===== src/rtl/sdram_sched.sv =====
// Three-way SDRAM command arbiter with auto-refresh scheduling.
// ch2 is promoted above ch0/ch1 once it has lost STARVE_LIMIT arbitrations in a row.
module sdram_sched #(
    parameter int ADDR_BITS      = 22,
    parameter int REFRESH_CYCLES = 780,
    parameter int STARVE_LIMIT   = 16
) (
    input  logic                 clk,
    input  logic                 async_nreset,
    input  logic                 ch0_req,
    input  logic                 ch0_we,
    input  logic [ADDR_BITS-1:0] ch0_addr,
    input  logic [15:0]          ch0_wdata,
    output logic [15:0]          ch0_rdata,
    output logic                 ch0_done,
    input  logic                 ch1_req,
    input  logic                 ch1_we,
    input  logic [ADDR_BITS-1:0] ch1_addr,
    input  logic [15:0]          ch1_wdata,
    output logic [15:0]          ch1_rdata,
    output logic                 ch1_done,
    input  logic                 ch2_req,
    input  logic                 ch2_we,
    input  logic [ADDR_BITS-1:0] ch2_addr,
    input  logic [15:0]          ch2_wdata,
    output logic [15:0]          ch2_rdata,
    output logic                 ch2_done,
    input  logic                 refresh_hint,
    output logic                 mem_req,
    output logic                 mem_ref,
    output logic                 mem_we,
    output logic [ADDR_BITS-1:0] mem_addr,
    output logic [15:0]          mem_wdata,
    input  logic [15:0]          mem_rdata,
    input  logic                 mem_done,
    output logic                 ref_overrun
);
    localparam int TW = (REFRESH_CYCLES > 1) ? $clog2(REFRESH_CYCLES) : 1;
    localparam int SW = $clog2(STARVE_LIMIT + 1);
    localparam logic [TW-1:0] TMR_RELOAD = TW'(REFRESH_CYCLES - 1);
    localparam logic [SW-1:0] STARVE_MAX = SW'(STARVE_LIMIT);

    typedef enum logic [1:0] {S_IDLE, S_ISSUE, S_WAIT, S_REFRESH} state_t;

    state_t                 r_state;
    state_t                 w_state_next;
    logic [1:0]             r_chan;
    logic                   r_mem_we;
    logic [ADDR_BITS-1:0]   r_mem_addr;
    logic [15:0]            r_mem_wdata;
    logic                   r_mem_ref;
    logic [2:0]             r_done;
    logic [15:0]            r_rdata [3];
    logic                   r_ref_pending;
    logic                   r_overrun;
    logic [TW-1:0]          r_timer;
    logic [SW-1:0]          r_starve;

    logic [2:0]             w_req;
    logic [2:0]             w_we;
    logic [ADDR_BITS-1:0]   w_addr [3];
    logic [15:0]            w_wdata [3];
    logic                   w_tmr_zero;
    logic                   w_ref_now;
    logic                   w_grant;
    logic [1:0]             w_grant_ch;
    logic                   w_do_ref;

    assign w_req      = {ch2_req, ch1_req, ch0_req};
    assign w_we       = {ch2_we, ch1_we, ch0_we};
    assign w_addr[0]  = ch0_addr;
    assign w_addr[1]  = ch1_addr;
    assign w_addr[2]  = ch2_addr;
    assign w_wdata[0] = ch0_wdata;
    assign w_wdata[1] = ch1_wdata;
    assign w_wdata[2] = ch2_wdata;

    // A hint or expiry arriving this cycle is serviced at once, as if already pending.
    assign w_tmr_zero = (r_timer == '0);
    assign w_ref_now  = r_ref_pending | refresh_hint | w_tmr_zero;

    always_comb begin
        w_state_next = r_state;
        w_grant      = 1'b0;
        w_grant_ch   = 2'd0;
        w_do_ref     = 1'b0;
        case (r_state)
            S_IDLE: begin
                if (w_ref_now) begin
                    w_do_ref     = 1'b1;
                    w_state_next = S_REFRESH;
                end else if (w_req[2] && (r_starve == STARVE_MAX)) begin
                    w_grant      = 1'b1;
                    w_grant_ch   = 2'd2;
                    w_state_next = S_ISSUE;
                end else if (w_req[0]) begin
                    w_grant      = 1'b1;
                    w_grant_ch   = 2'd0;
                    w_state_next = S_ISSUE;
                end else if (w_req[1]) begin
                    w_grant      = 1'b1;
                    w_grant_ch   = 2'd1;
                    w_state_next = S_ISSUE;
                end else if (w_req[2]) begin
                    w_grant      = 1'b1;
                    w_grant_ch   = 2'd2;
                    w_state_next = S_ISSUE;
                end
            end
            S_ISSUE:   w_state_next = S_WAIT;
            S_WAIT:    if (mem_done) w_state_next = S_IDLE;
            S_REFRESH: if (mem_done) w_state_next = S_IDLE;
            default:   w_state_next = S_IDLE;
        endcase
    end

    always_ff @(posedge clk or negedge async_nreset) begin
        if (!async_nreset) begin
            r_state       <= S_IDLE;
            r_chan        <= 2'd0;
            r_mem_we      <= 1'b0;
            r_mem_addr    <= '0;
            r_mem_wdata   <= '0;
            r_mem_ref     <= 1'b0;
            r_done        <= '0;
            r_rdata[0]    <= '0;
            r_rdata[1]    <= '0;
            r_rdata[2]    <= '0;
            r_ref_pending <= 1'b0;
            r_overrun     <= 1'b0;
            r_timer       <= TMR_RELOAD;
            r_starve      <= '0;
        end else begin
            r_state   <= w_state_next;
            r_mem_ref <= w_do_ref;
            r_done    <= '0;
            if (w_grant) begin
                r_chan      <= w_grant_ch;
                r_mem_we    <= w_we[w_grant_ch];
                r_mem_addr  <= w_addr[w_grant_ch];
                r_mem_wdata <= w_wdata[w_grant_ch];
            end
            if ((r_state == S_WAIT) && mem_done) begin
                r_done[r_chan] <= 1'b1;
                if (!r_mem_we) r_rdata[r_chan] <= mem_rdata;
            end

            if (refresh_hint || w_tmr_zero) r_timer <= TMR_RELOAD;
            else                            r_timer <= r_timer - TW'(1);
            if (w_tmr_zero && r_ref_pending) r_overrun <= 1'b1;
            if (w_do_ref)                           r_ref_pending <= 1'b0;
            else if (refresh_hint || w_tmr_zero)    r_ref_pending <= 1'b1;

            if (!w_req[2] || (w_grant && (w_grant_ch == 2'd2))) r_starve <= '0;
            else if (w_grant && (r_starve != STARVE_MAX))      r_starve <= r_starve + SW'(1);
        end
    end

    assign mem_req     = (r_state == S_ISSUE);
    assign mem_ref     = r_mem_ref;
    assign mem_we      = r_mem_we;
    assign mem_addr    = r_mem_addr;
    assign mem_wdata   = r_mem_wdata;
    assign ref_overrun = r_overrun;
    assign ch0_rdata   = r_rdata[0];
    assign ch1_rdata   = r_rdata[1];
    assign ch2_rdata   = r_rdata[2];
    assign ch0_done    = r_done[0];
    assign ch1_done    = r_done[1];
    assign ch2_done    = r_done[2];
endmodule

===== config.mk =====
export PLATFORM = asap7
export DESIGN_NAME = sdram_sched
export DESIGN_NICKNAME = d
export VERILOG_FILES = /design/src/rtl/sdram_sched.sv
export SDC_FILE = /design/constraint.sdc
export NUM_CORES = 1
export LEC_CHECK = 0
export BUFFER_PORTS_ARGS = -buffer_cell BUFx2_ASAP7_75t_R
export CAP_MARGIN = 5
export CORE_MARGIN = 2
export CORE_UTILIZATION = 56
export CORNER = WC
export CTS_BUF_LIST = BUFx16f_ASAP7_75t_R
export DETAILED_ROUTE_END_ITERATION = 8
export PLACE_DENSITY = 0.95
export SYNTH_ARGS = -nofsm -noshare
export SYNTH_HDL_FRONTEND = slang
export SYNTH_SLANG_ARGS = --single-unit
export TNS_END_PERCENT = 50

===== constraint.sdc =====
# times in ps, capacitances in fF
create_clock -name clk -period 975 [get_ports clk]
set_clock_uncertainty 15 [all_clocks]
set_input_delay 195 -clock clk [delete_from_list [all_inputs] [get_ports clk]]
set_output_delay 195 -clock clk [all_outputs]
set_load 2 [all_outputs]

# Yosys cells after proc, flatten, opt, wreduce, memory -nomap -nowiden
# Cells that the tools add are included.
# word_totals
reg_bits,112
output_inout_bits,93
wordCells,92
inputBits,140
# op_classes
n_addsub,2
n_mux,40
n_lt_le_gt_ge,6
bitwise_logic,5
n_eq_ne,8
reduce_logical,17
# ops
operator,count
bitwise mux 48 bit,1
two-way mux 16 bit,3
binary-select mux 22 bit (select 2 bit),1
two-way mux 22 bit,2
binary-select mux 16 bit (select 2 bit),1
demux 16 bit (select 2 bit),1
two-way mux 2 bit,12
two-way mux 1 bit,12
zero test 10 bit,1
two-way mux 10 bit,1
two-way mux 5 bit,2
"subtractor 10 x 1 -> 10 bit, second input constant",1
logical AND 1 bit,7
"== test 2 bit, second input constant",3
"greater-or-equal comparator 3 bit, second input constant",2
"less-than comparator 2 x 3 -> 1 bit, second input constant",2
"inequality test 6 bit, second input constant",1
NOT 2 -> 3 bit,2
one-hot mux 2 bit (3 select lines),1
"adder 5 x 1 -> 5 bit, second input constant",1
"== test 5 bit, second input constant",1
"inequality test 5 bit, second input constant",1
AND reduction 2 bit,2
nonzero test 2 bit,2
13 further kinds,15

# Depth between registers and ports, before layout
# Gate-level depths: netlist (run 1).
# depth
depth_word,10
ltp_mapped,9
mapped_depth_nobuf,5

# Worst setup path after synthesis (run 1)
# No wires, ideal clock.
# synth_timing
path_type,input -> register
startpoint,input ch2_req
endpoint,"register r_mem_addr[14], in the netlist mem_addr[14]"
setup_ps,32.4
t_arrival_ps,500.4
path_stages,8
path_slack_ps,427.2
path_buffers,3
path_cell_list,AND4x1 AND3x1 OR4x1 BUFx3 BUFx3 AO21x1 OA211x2 BUFx6f
# synth_via
elab_chain_len,10
word_cells_on_any_way,17
cone_classes,15 x mux; 1 x bitwise; 1 x reduce/logical
# synth_lines
item,line_no,source
"start, declared",22,"input logic ch2_req,"
two-way mux 2 bit,104,end else if (w_req[2]) begin
two-way mux 2 bit,100,end else if (w_req[1]) begin
two-way mux 2 bit,96,end else if (w_req[0]) begin
two-way mux 2 bit,92,end else if (w_req[2] && (r_starve == STARVE_MAX)) begin
two-way mux 2 bit,89,if (w_ref_now) begin
two-way mux 2 bit,87,case (r_state)
NOT 2 -> 3 bit (implied by the code),140,r_mem_addr <= w_addr[w_grant_ch];
binary-select mux 22 bit (select 2 bit),140,
two-way mux 22 bit (implied by the code) (2 in series),140,
"end signal, assigned",140,
"end, declared",49,logic [ADDR_BITS-1:0] r_mem_addr;
# Several ways; a longest one is shown, not always the timed one. The select of a mux whose other input is x is not followed.
# A chain may end at the register's enable or synchronous reset.

# Worst setup path in the final report (run 1)
# layout_timing
startpoint,input ch2_req
endpoint,"register r_mem_addr[7], in the netlist mem_addr[7]"
# Same word-level chain as after synthesis.

==> reports/results.ini, run 1 <==
[yosys]
synth_seq_cells = 112
synthArstFlopShare = 1.00
yosysTopAreaCellShare = 0.473
synth.distinct_cells = 30
yosys.area.top_type = DFFASRHQNx1
synth_comb_area_leader = compound AO/OA/AOI/OAI gates
synth.area.top_cells = DFFASRHQNx1 (47%), AO21x1 (7.2%), OA21x2 (6.1%)
synth_xor_xnor_area_share = 0.0125
synth_ff_type = DFFASRHQNx1
synth_fa_ha_area_frac = 0
yosysSeqAreaShare = 0.473
synth-compound-area-share = 0.200
synth_simple_gate_area_share = 0.188
yosysWarnings = 1
syn_avg_cell_area_um2 = 0.136
syn_area_um2 = 89.7
synthCells = 658

[sta]
worst_pin_slew_ps = 234
drv_slew = 0
hold_viol_final = 0
maxSlewHeadroom = 0.270
setup_violations = 0
period_share = 0.646
rsz0062_at_grt = no
max_freq_mhz = 1590
setup_tns_ps = 0
final.min_clock_period_ps = 630

[critical_path]
r2r_start = r_timer[0]
slowest_delay_ps = 122
end_kind = flip-flop
cp.arrival_ps = 647
critPathKind = input pin to flip-flop
crit_chain = BUFx2 -> AND4x1 -> AND3x1 -> OR3x1 -> BUFx3 -> AND2x2 -> OA211x2
crit_required_ps = 992
cp_max_fo = 21
r2r_slack_ps = 366
worst_r2r_path_depth = 6
reg2reg_to = mem_addr[7]
path_buf_inv = 2
cp_slowest_cell = OR3x1
crit_family = simple AND/OR/NAND/NOR gates
startpoint_type = input pin

[clock_network]
cts_made_buffers = 9
cts_resized = 0
cts_max_path_buffers = 2
ctsHoldBuffers = 0
cts.sinks = 112
h-tree-depth = 3
cts.clk_slew.worst_paths_ps = 20
cts_setup_buffers = 0
cts-root-buf = BUFx16f
cts_tree = built
clkLatencyLatePin_ps = 69

[placed_design]
dp.cells = 1025
portBuffers = 232
gp_congestion = 0.592
dp_hpwl_um = 1780

[die]
initial_core_util = 0.574
dieArea_um2 = 277
die_h_um = 16.7
num_io_pins = 233
die_x_um = 16.7
core-area_um2 = 156
fp-row-count = 46

[status]
outcome = finished clean

[pwr]
leakage_nw = 1070
internal_power_w = 0.000335
p_seq_frac = 0.381
pwr-share-clk = 0.189
p_comb_frac = 0.430
sw_frac_of_total = 0.338
pwr_density_cell_nw_per_um2 = 4540
netSwitchingPower_w = 0.000171
peakVddDrop_uv = 1540

[route]
via_count = 6955
drtPass1Iterations = 4
wirelength_um = 2320
drt_iter0_drc = 168
wl_per_cell_um = 2.23
viasPerCell = 6.68
drtAntennaViolNets = 0
drc = 0

[grt]
grt_pass1_vias = 6386
grt_max_degree = 70
grt_pass1_wl_um = 3470
grt_overflow_total = 0
grt_use_total = 0.0978

[final_layout]
final_cell_mix = BUFx2 (236), DFFASRHQNx1 (112), TIEHIx1 (112)
n_antenna_cell = 0
drive_gt1_frac = 0.439
stdcell_count = 1041
layout.nets = 1084
mostFrequentLayoutCell = BUFx2
area_delta_synth_final_pct = 24.7

[worst_hold_path]
hp-start = r_timer[9]
whs_endpoint = r_timer[9]
holdPathStages = 1
hold_class = flip-flop to flip-flop

[flow_run]
max_cap_violations = 0

-- per-layer routing --
layer | vias to the layer above | global-route usage | wire length [um]
M7 | - | 0 | 0
M6 | 0 | 0 | 0
M5 | 0 | 0.0472 | 163
M4 | 138 | 0.0703 | 430
M3 | 646 | 0.172 | 997
M2 | 3618 | 0.197 | 734
M1 | 2553 | - | -
-- stage by stage --
stage | hold WS [ps] | setup WS [ps] | power, W | cell area (um^2) | utilization
6_report | 76.6 | 345 | 0.000508 | 112 | 0.716
5_1_grt | 81.2 | 340 | 0.000525 | 112 | 0.716
4_1_cts | 76.3 | 358 | 0.000509 | 112 | 0.716
3_5_place_dp | 74.5 | 287 | 0.000413 | 108 | 0.692
3_3_place_gp | 72.6 | 297 | 0.000409 | 108 | 0.692
2_1_floorplan | 68.4 | 427 | 0.000365 | 94.6 | -
-- cells in the mapped netlist (2+ instances only) --
cell / number
AND2x2: 40
AND2x4: 8
AND3x1: 8
AND4x1: 2
AND5x1: 2
AO21x1: 74
AOI21x1: 3
BUFx2: 40
BUFx3: 26
BUFx4f: 2
BUFx6f: 8
DFFASRHQNx1: 112
INVx1: 101
NAND2x1: 57
NOR2x1: 6
OA211x2: 41
OA21x2: 54
OAI21x1: 4
OR2x2: 7
OR3x1: 45
OR4x1: 4
XNOR2x2: 4
XOR2x2: 3
-- logic make-up (layout without fill, tap and decap cells) --
logic type	Yosys count	after routing
and+or+nand+nor	182	182
AOI/OAI and AO/OA	178	178
buffers and inverters	178	358
DFF	112	112
xor gates and xnor gates	7	7
other	1	112
-- power groups by stage --
stage          combinational (W)  clock (W)  sequential (W)
2_1_floorplan           0.000174          0        0.000191
3_3_place_gp            0.000215          0        0.000194
5_1_grt                 0.000229  0.0000998        0.000196
4_1_cts                 0.000220  0.0000963        0.000194
3_5_place_dp            0.000218          0        0.000195
6_report                0.000219  0.0000958        0.000193
-- worst max path at each step --
| stage | from | to | slack [ps] | cells past startpoint |
|---|---|---|---|---|
| detailed placement | ch2_req | mem_wdata[14] | 287 | 7 |
| global route | ch2_req | mem_addr[7] | 340 | 7 |
| CTS | ch2_req | mem_addr[7] | 358 | 7 |
| floorplan | ch2_req | mem_addr[14] | 427 | 8 |
| finish | ch2_req | mem_addr[7] | 345 | 7 |
| global placement | ch2_req | mem_addr[9] | 297 | 7 |
-- worst reg2reg max path: stages, from the launching register on --
cell and delay [ps]:
DFFASRHQNx1 109, AND4x2 77, AND3x1 63, OR3x1 120, BUFx3 103, AND2x2 50, OA211x2 37
-- final cells by class --
class,instances,area (um^2)
well taps,92,2.68
clock buffers,9,2.89
multi-input cells,367,35.9
clock inverters,7,0.875
tie cells,112,4.90
inverters,101,4.42
fillers,736,44.4
flip-flops and latches,112,42.5
repair buffers,241,17.7
-- registers in the layout, summed over array words and instances, names as in the netlist, 2 cells and up --
signal	flops
ch0_rdata	16
ch1_rdata	16
ch2_rdata	16
mem_addr	22
mem_wdata	16
r_chan	2
r_done	3
r_starve	5
r_state	2
r_timer	10
Power figures use the tool's default switching activity.
==> run 2: changes to the inputs <==
- ABC_AREA: not set -> 1
- CORE_UTILIZATION: 56 -> 54
- clock period: 975 -> 630 ps (I/O delays scaled with it)
==> reports/results.ini, run 2 <==
[pwr]
netSwitchingPower_w = 0.000313
internal_power_w = 0.000463
pwr-share-clk = 0.195
p_seq_frac = 0.338
leakage_nw = 1230
peakVddDrop_uv = 2330
p_comb_frac = 0.467
sw_frac_of_total = 0.402
pwr_density_cell_nw_per_um2 = 5950

[final_layout]
layout.nets = 1296
mostFrequentLayoutCell = BUFx2
fillCellCount = 846
final_cell_mix = BUFx2 (239), INVx1 (204), DFFASRHQNx1 (112), TIEHIx1 (112), NAND2x1 (99)
drive_gt1_frac = 0.253
largest_register_ffs = 22
n_antenna_cell = 0
area_delta_synth_final_pct = 26.2

[critical_path]
r2r_slack_ps = 96
critPathKind = flip-flop to flip-flop
cpMostUsedCell = OAI21x1
cp.arrival_ps = 551
slowest_delay_ps = 121
cp_max_fo = 25
cp_slowest_cell = DFFASRHQNx1
crit_chain = NAND2x1 -> NOR2x1 -> NAND2x1 -> OAI21x1 -> BUFx2 -> OAI21x1 -> AOI21x1 -> OAI21x1
startpoint_type = flip-flop
end_kind = flip-flop
crit_required_ps = 647

[status]
outcome = finished clean

[sta]
setup_violations = 0
final.min_clock_period_ps = 534
maxSlewHeadroom = 0.130
fin_ws_ps = 96.1
drv_slew = 0
worst_pin_slew_ps = 278
period_share = 0.847
rsz0062_at_grt = no
setup_tns_ps = 0
hold_viol_final = 0
max_freq_mhz = 1870

[placed_design]
gp_congestion = 0.582
dp_hpwl_um = 2070
portBuffers = 232
dpl_worst_slack_ps = 106

[die]
die_x_um = 17.8
initial_core_util = 0.556
fp-row-count = 50
dieArea_um2 = 318
num_io_pins = 233
die_h_um = 17.8
core-area_um2 = 186

[route]
wirelength_um = 2630
wl_per_cell_um = 2.09
via_count = 8078
drc = 0
viasPerCell = 6.41
drtPass1Iterations = 4
drt_iter0_drc = 127
drtAntennaViolNets = 0

[clock_network]
ctsHoldBuffers = 0
cts-root-buf = BUFx16f
cts_setup_buffers = 0
cts.sinks = 112
cts_max_path_buffers = 2
cts_tree = built
cts_resized = 0
cts_made_buffers = 9
h-tree-depth = 3
cts.clk_slew.worst_paths_ps = 20
clkLatencyLatePin_ps = 68

[yosys]
yosysTopAreaCellShare = 0.411
synth_ff_type = DFFASRHQNx1
syn_area_um2 = 103
yosys-top-cells-count = INVx1 (206), DFFASRHQNx1 (112), NAND2x1 (99)
synth_seq_cells = 112
yosysWarnings = 1
synthArstFlopShare = 1.00
yosys.area.top_type = DFFASRHQNx1
synth_most_common_cell = INVx1
syn_avg_cell_area_um2 = 0.124
synth.distinct_cells = 24
yosysSeqAreaShare = 0.411
synthCells = 833
synth.area.top_cells = DFFASRHQNx1 (41%), OAI21x1 (9.5%), INVx1 (8.7%)

[grt]
grt_max_degree = 87
grt_use_total = 0.0996
grt_overflow_total = 0
grt_pass1_vias = 7677
grt_pass1_wl_um = 4080

[worst_hold_path]
hold_class = flip-flop to flip-flop

[flow_run]
max_cap_violations = 0

[run 2: kinds of logic (layout without fill, tap and decap cells)]
| kind of cell | count (synthesis) | after routing | synth area share |
|---|---|---|---|
| AO/OA/AOI/OAI | 185 | 185 | 0.194 |
| XOR/XNOR | 6 | 6 | 0.00931 |
| buffers and inverters | 257 | 473 | 0.124 |
| flip-flops | 112 | 112 | 0.411 |
| other | 1 | 112 | 0.000423 |
| AND/OR/NAND/NOR | 272 | 272 | 0.261 |
[run 2: power groups by stage]
stage | combinational [W] | clock (W) | sequential, W
2_1_floorplan | 0.000255 | 0 | 0.000261
3_3_place_gp | 0.000357 | 0 | 0.000263
3_5_place_dp | 0.000363 | 0 | 0.000265
4_1_cts | 0.000366 | 0.000152 | 0.000262
5_1_grt | 0.000384 | 0.000158 | 0.000265
6_report | 0.000363 | 0.000151 | 0.000262
[run 2: worst paths after layout]
path | startpoint | to | cells past startpoint
worst max-delay path | r_timer[5] | mem_addr[3] | 8
worst min register to register | r_ref_pending | ref_overrun | 1
min in group asynchronous | async_nreset | ch1_rdata[14] | 1
worst min-delay path | r_ref_pending | ref_overrun | 1
worst max register to register | r_timer[5] | mem_addr[3] | 8
max in group asynchronous | async_nreset | ch0_rdata[6] | 2
[run 2: final cells by class]
cell class / instances / area (um^2) / share of cell area
Clock buffer: 9 / 2.89 / 0.0221
Clock inverter: 6 / 1.52 / 0.0116
Inverter: 206 / 9.05 / 0.0694
Multi-Input combinational cell: 463 / 48.0 / 0.368
Sequential cell: 112 / 42.5 / 0.325
Tap cell: 100 / 2.92 / 0.0223
Tie cell: 112 / 4.90 / 0.0375
Timing Repair Buffer: 252 / 18.7 / 0.144
[run 2: critical path: cells and delay by family (launching register included)]
kind            cells  cell delay (ps)
compound gates      4              140
flops               1              121
buf+inv             1              119
simple gates        3               98
[run 2: metal layers]
layer | vias to the layer above | share of wire | wire, um | global-route usage
M3 | 699 | 0.47 | 1240 | 0.197
M7 | - | 0 | 0 | 0
M2 | 4178 | 0.29 | 766 | 0.195
M1 | 3055 | - | - | -
M6 | 0 | 0 | 0 | 0
M4 | 146 | 0.16 | 424 | 0.0494
M5 | 0 | 0.076 | 199 | 0.0483
[run 2: through the flow]
step	util	instance area [um^2]	total power, W	cells	hold slack, ps
6_report	0.702	130	0.000777	1260	67.2
5_1_grt	0.702	130	0.000806	1260	70.1
4_1_cts	0.702	130	0.000780	1260	67.7
3_5_place_dp	0.678	126	0.000628	1245	70.8
3_3_place_gp	0.678	126	0.000620	1245	71.1
2_1_floorplan	-	108	0.000516	944	63.4
==> run 3: changes to the inputs <==
- clock period: 630 -> 545 ps (I/O delays scaled with it)
==> reports/results.ini, run 3 (synthesized netlist as in run 2, its figures left out) <==
[status]
outcome = finished clean

[placed_design]
gp_congestion = 0.582
dp_hpwl_um = 2050
portBuffers = 232
dpl_worst_slack_ps = 57.0

[sta]
rsz0062_at_grt = no
maxSlewHeadroom = 0.297
hold_viol_final = 0
setup_violations = 0
setup_tns_ps = 0
drv_slew = 0
worst_pin_slew_ps = 225
period_share = 0.919
max_freq_mhz = 2000
fin_ws_ps = 44.2
final.min_clock_period_ps = 501

[grt]
grt_overflow_total = 0
grt_use_total = 0.0966
grt_pass1_wl_um = 3990
top_usage_layer = M2
grt.m4_usage = 0.0515
grtUsagem3 = 0.187
grt_pass1_vias = 7750
grt_max_degree = 67
use_m2 = 0.191

[route]
drc = 0
via_count = 8136
wirelength_um = 2580
drtAntennaViolNets = 0
drt_iter0_drc = 206
wl_per_cell_um = 2.04
viasPerCell = 6.44
drtPass1Iterations = 4

[flow_run]
max_cap_violations = 0

[worst_hold_path]
hold_class = input pin to async pin

[final_layout]
area_delta_synth_final_pct = 26.8
mostFrequentLayoutCell = BUFx2
final_cell_mix = BUFx2 (240), INVx1 (204), DFFASRHQNx1 (112), TIEHIx1 (112), NAND2x1 (99)
drive_gt1_frac = 0.255
layout.nets = 1298
register_area_um2 = 42.5
fillCellCount = 813
multiInputGateArea_um2 = 48.0
largest_register_ffs = 22
n_antenna_cell = 0

[pwr]
pwr-share-clk = 0.204
p_seq_frac = 0.335
internal_power_w = 0.000537
sw_frac_of_total = 0.404
p_comb_frac = 0.461
power_w = 0.000903
netSwitchingPower_w = 0.000365
pwr_density_cell_nw_per_um2 = 6890
leakage_nw = 1240
peakVddDrop_uv = 3270

[die]
initial_core_util = 0.556
die_h_um = 17.8
die_x_um = 17.8
num_io_pins = 233
fp-row-count = 50
dieArea_um2 = 318
core-area_um2 = 186

[clock_network]
cts_resized = 0
cts_made_buffers = 9
cts.sinks = 112
cts.clk_slew.worst_paths_ps = 21
cts_max_path_buffers = 2
h-tree-depth = 3
ctsHoldBuffers = 0
cts_setup_buffers = 0
clkLatencyLatePin_ps = 71
cts_tree = built
cts-root-buf = BUFx16f

[critical_path]
reg2reg_to = mem_addr[16]
cp_max_fo = 22
cp.arrival_ps = 520
critPathKind = flip-flop to flip-flop
startpoint_type = flip-flop
end_kind = flip-flop
r2r_start = r_timer[0]
worst_r2r_path_depth = 8
crit_required_ps = 564
r2r_slack_ps = 44

-- run 3: per-layer routing --
metal	vias to the layer above	wire (um)
M3	647	1180
M6	2	0
M7	-	0
M5	2	203
M4	150	405
M1	3060	-
M2	4275	789
-- run 3: how the worst max path moves through the flow --
stage               depth (start not counted)  startpoint  slack, ps           end
CTS                                         8  r_timer[0]         50  mem_wdata[0]
global placement                            8  r_timer[0]         65  mem_addr[17]
detailed placement                          8  r_timer[0]         57  mem_wdata[0]
floorplan                                  10  r_timer[0]         70  mem_addr[11]
global route                                8  r_timer[0]         21  mem_addr[14]
finish                                      8  r_timer[0]         44  mem_addr[16]
-- run 3: stage by stage --
step / hold slack (ps) / area, um^2 / std cells / utilization
4_1_cts: 62.4 / 131 / 1263 / 0.705
6_report: 55.8 / 131 / 1263 / 0.705
3_5_place_dp: 70.8 / 126 / 1247 / 0.679
2_1_floorplan: 51.2 / 108 / 944 / -
5_1_grt: 64.3 / 131 / 1263 / 0.705
3_3_place_gp: 69.1 / 126 / 1247 / 0.679
-- run 3: area by class of cell --
class | instances | area share
Timing Repair Buffer | 254 | 0.144
Sequential cell | 112 | 0.324
Clock inverter | 7 | 0.0148
Clock buffer | 9 | 0.0220
Inverter | 206 | 0.0691
Multi-Input combinational cell | 463 | 0.366
Tap cell | 100 | 0.0223
Tie cell | 112 | 0.0374
-- run 3: worst max-delay path, cell delays in order (launching register included) --
cell         delay [ps]
DFFASRHQNx1         115
NAND2x2              43
NOR2x2               34
NAND2x1              28
OAI21x1              37
AOI211x1             37
BUFx3                84
NAND2x1              33
OAI21x1              26
-- run 3: power groups by stage --
stage          Sequential [W]  Combinational, W  Clock (W)
6_report             0.000302          0.000417   0.000184
5_1_grt              0.000305          0.000440   0.000191
4_1_cts              0.000302          0.000420   0.000185
3_5_place_dp         0.000306          0.000417          0
3_3_place_gp         0.000304          0.000412          0
2_1_floorplan        0.000302          0.000294          0
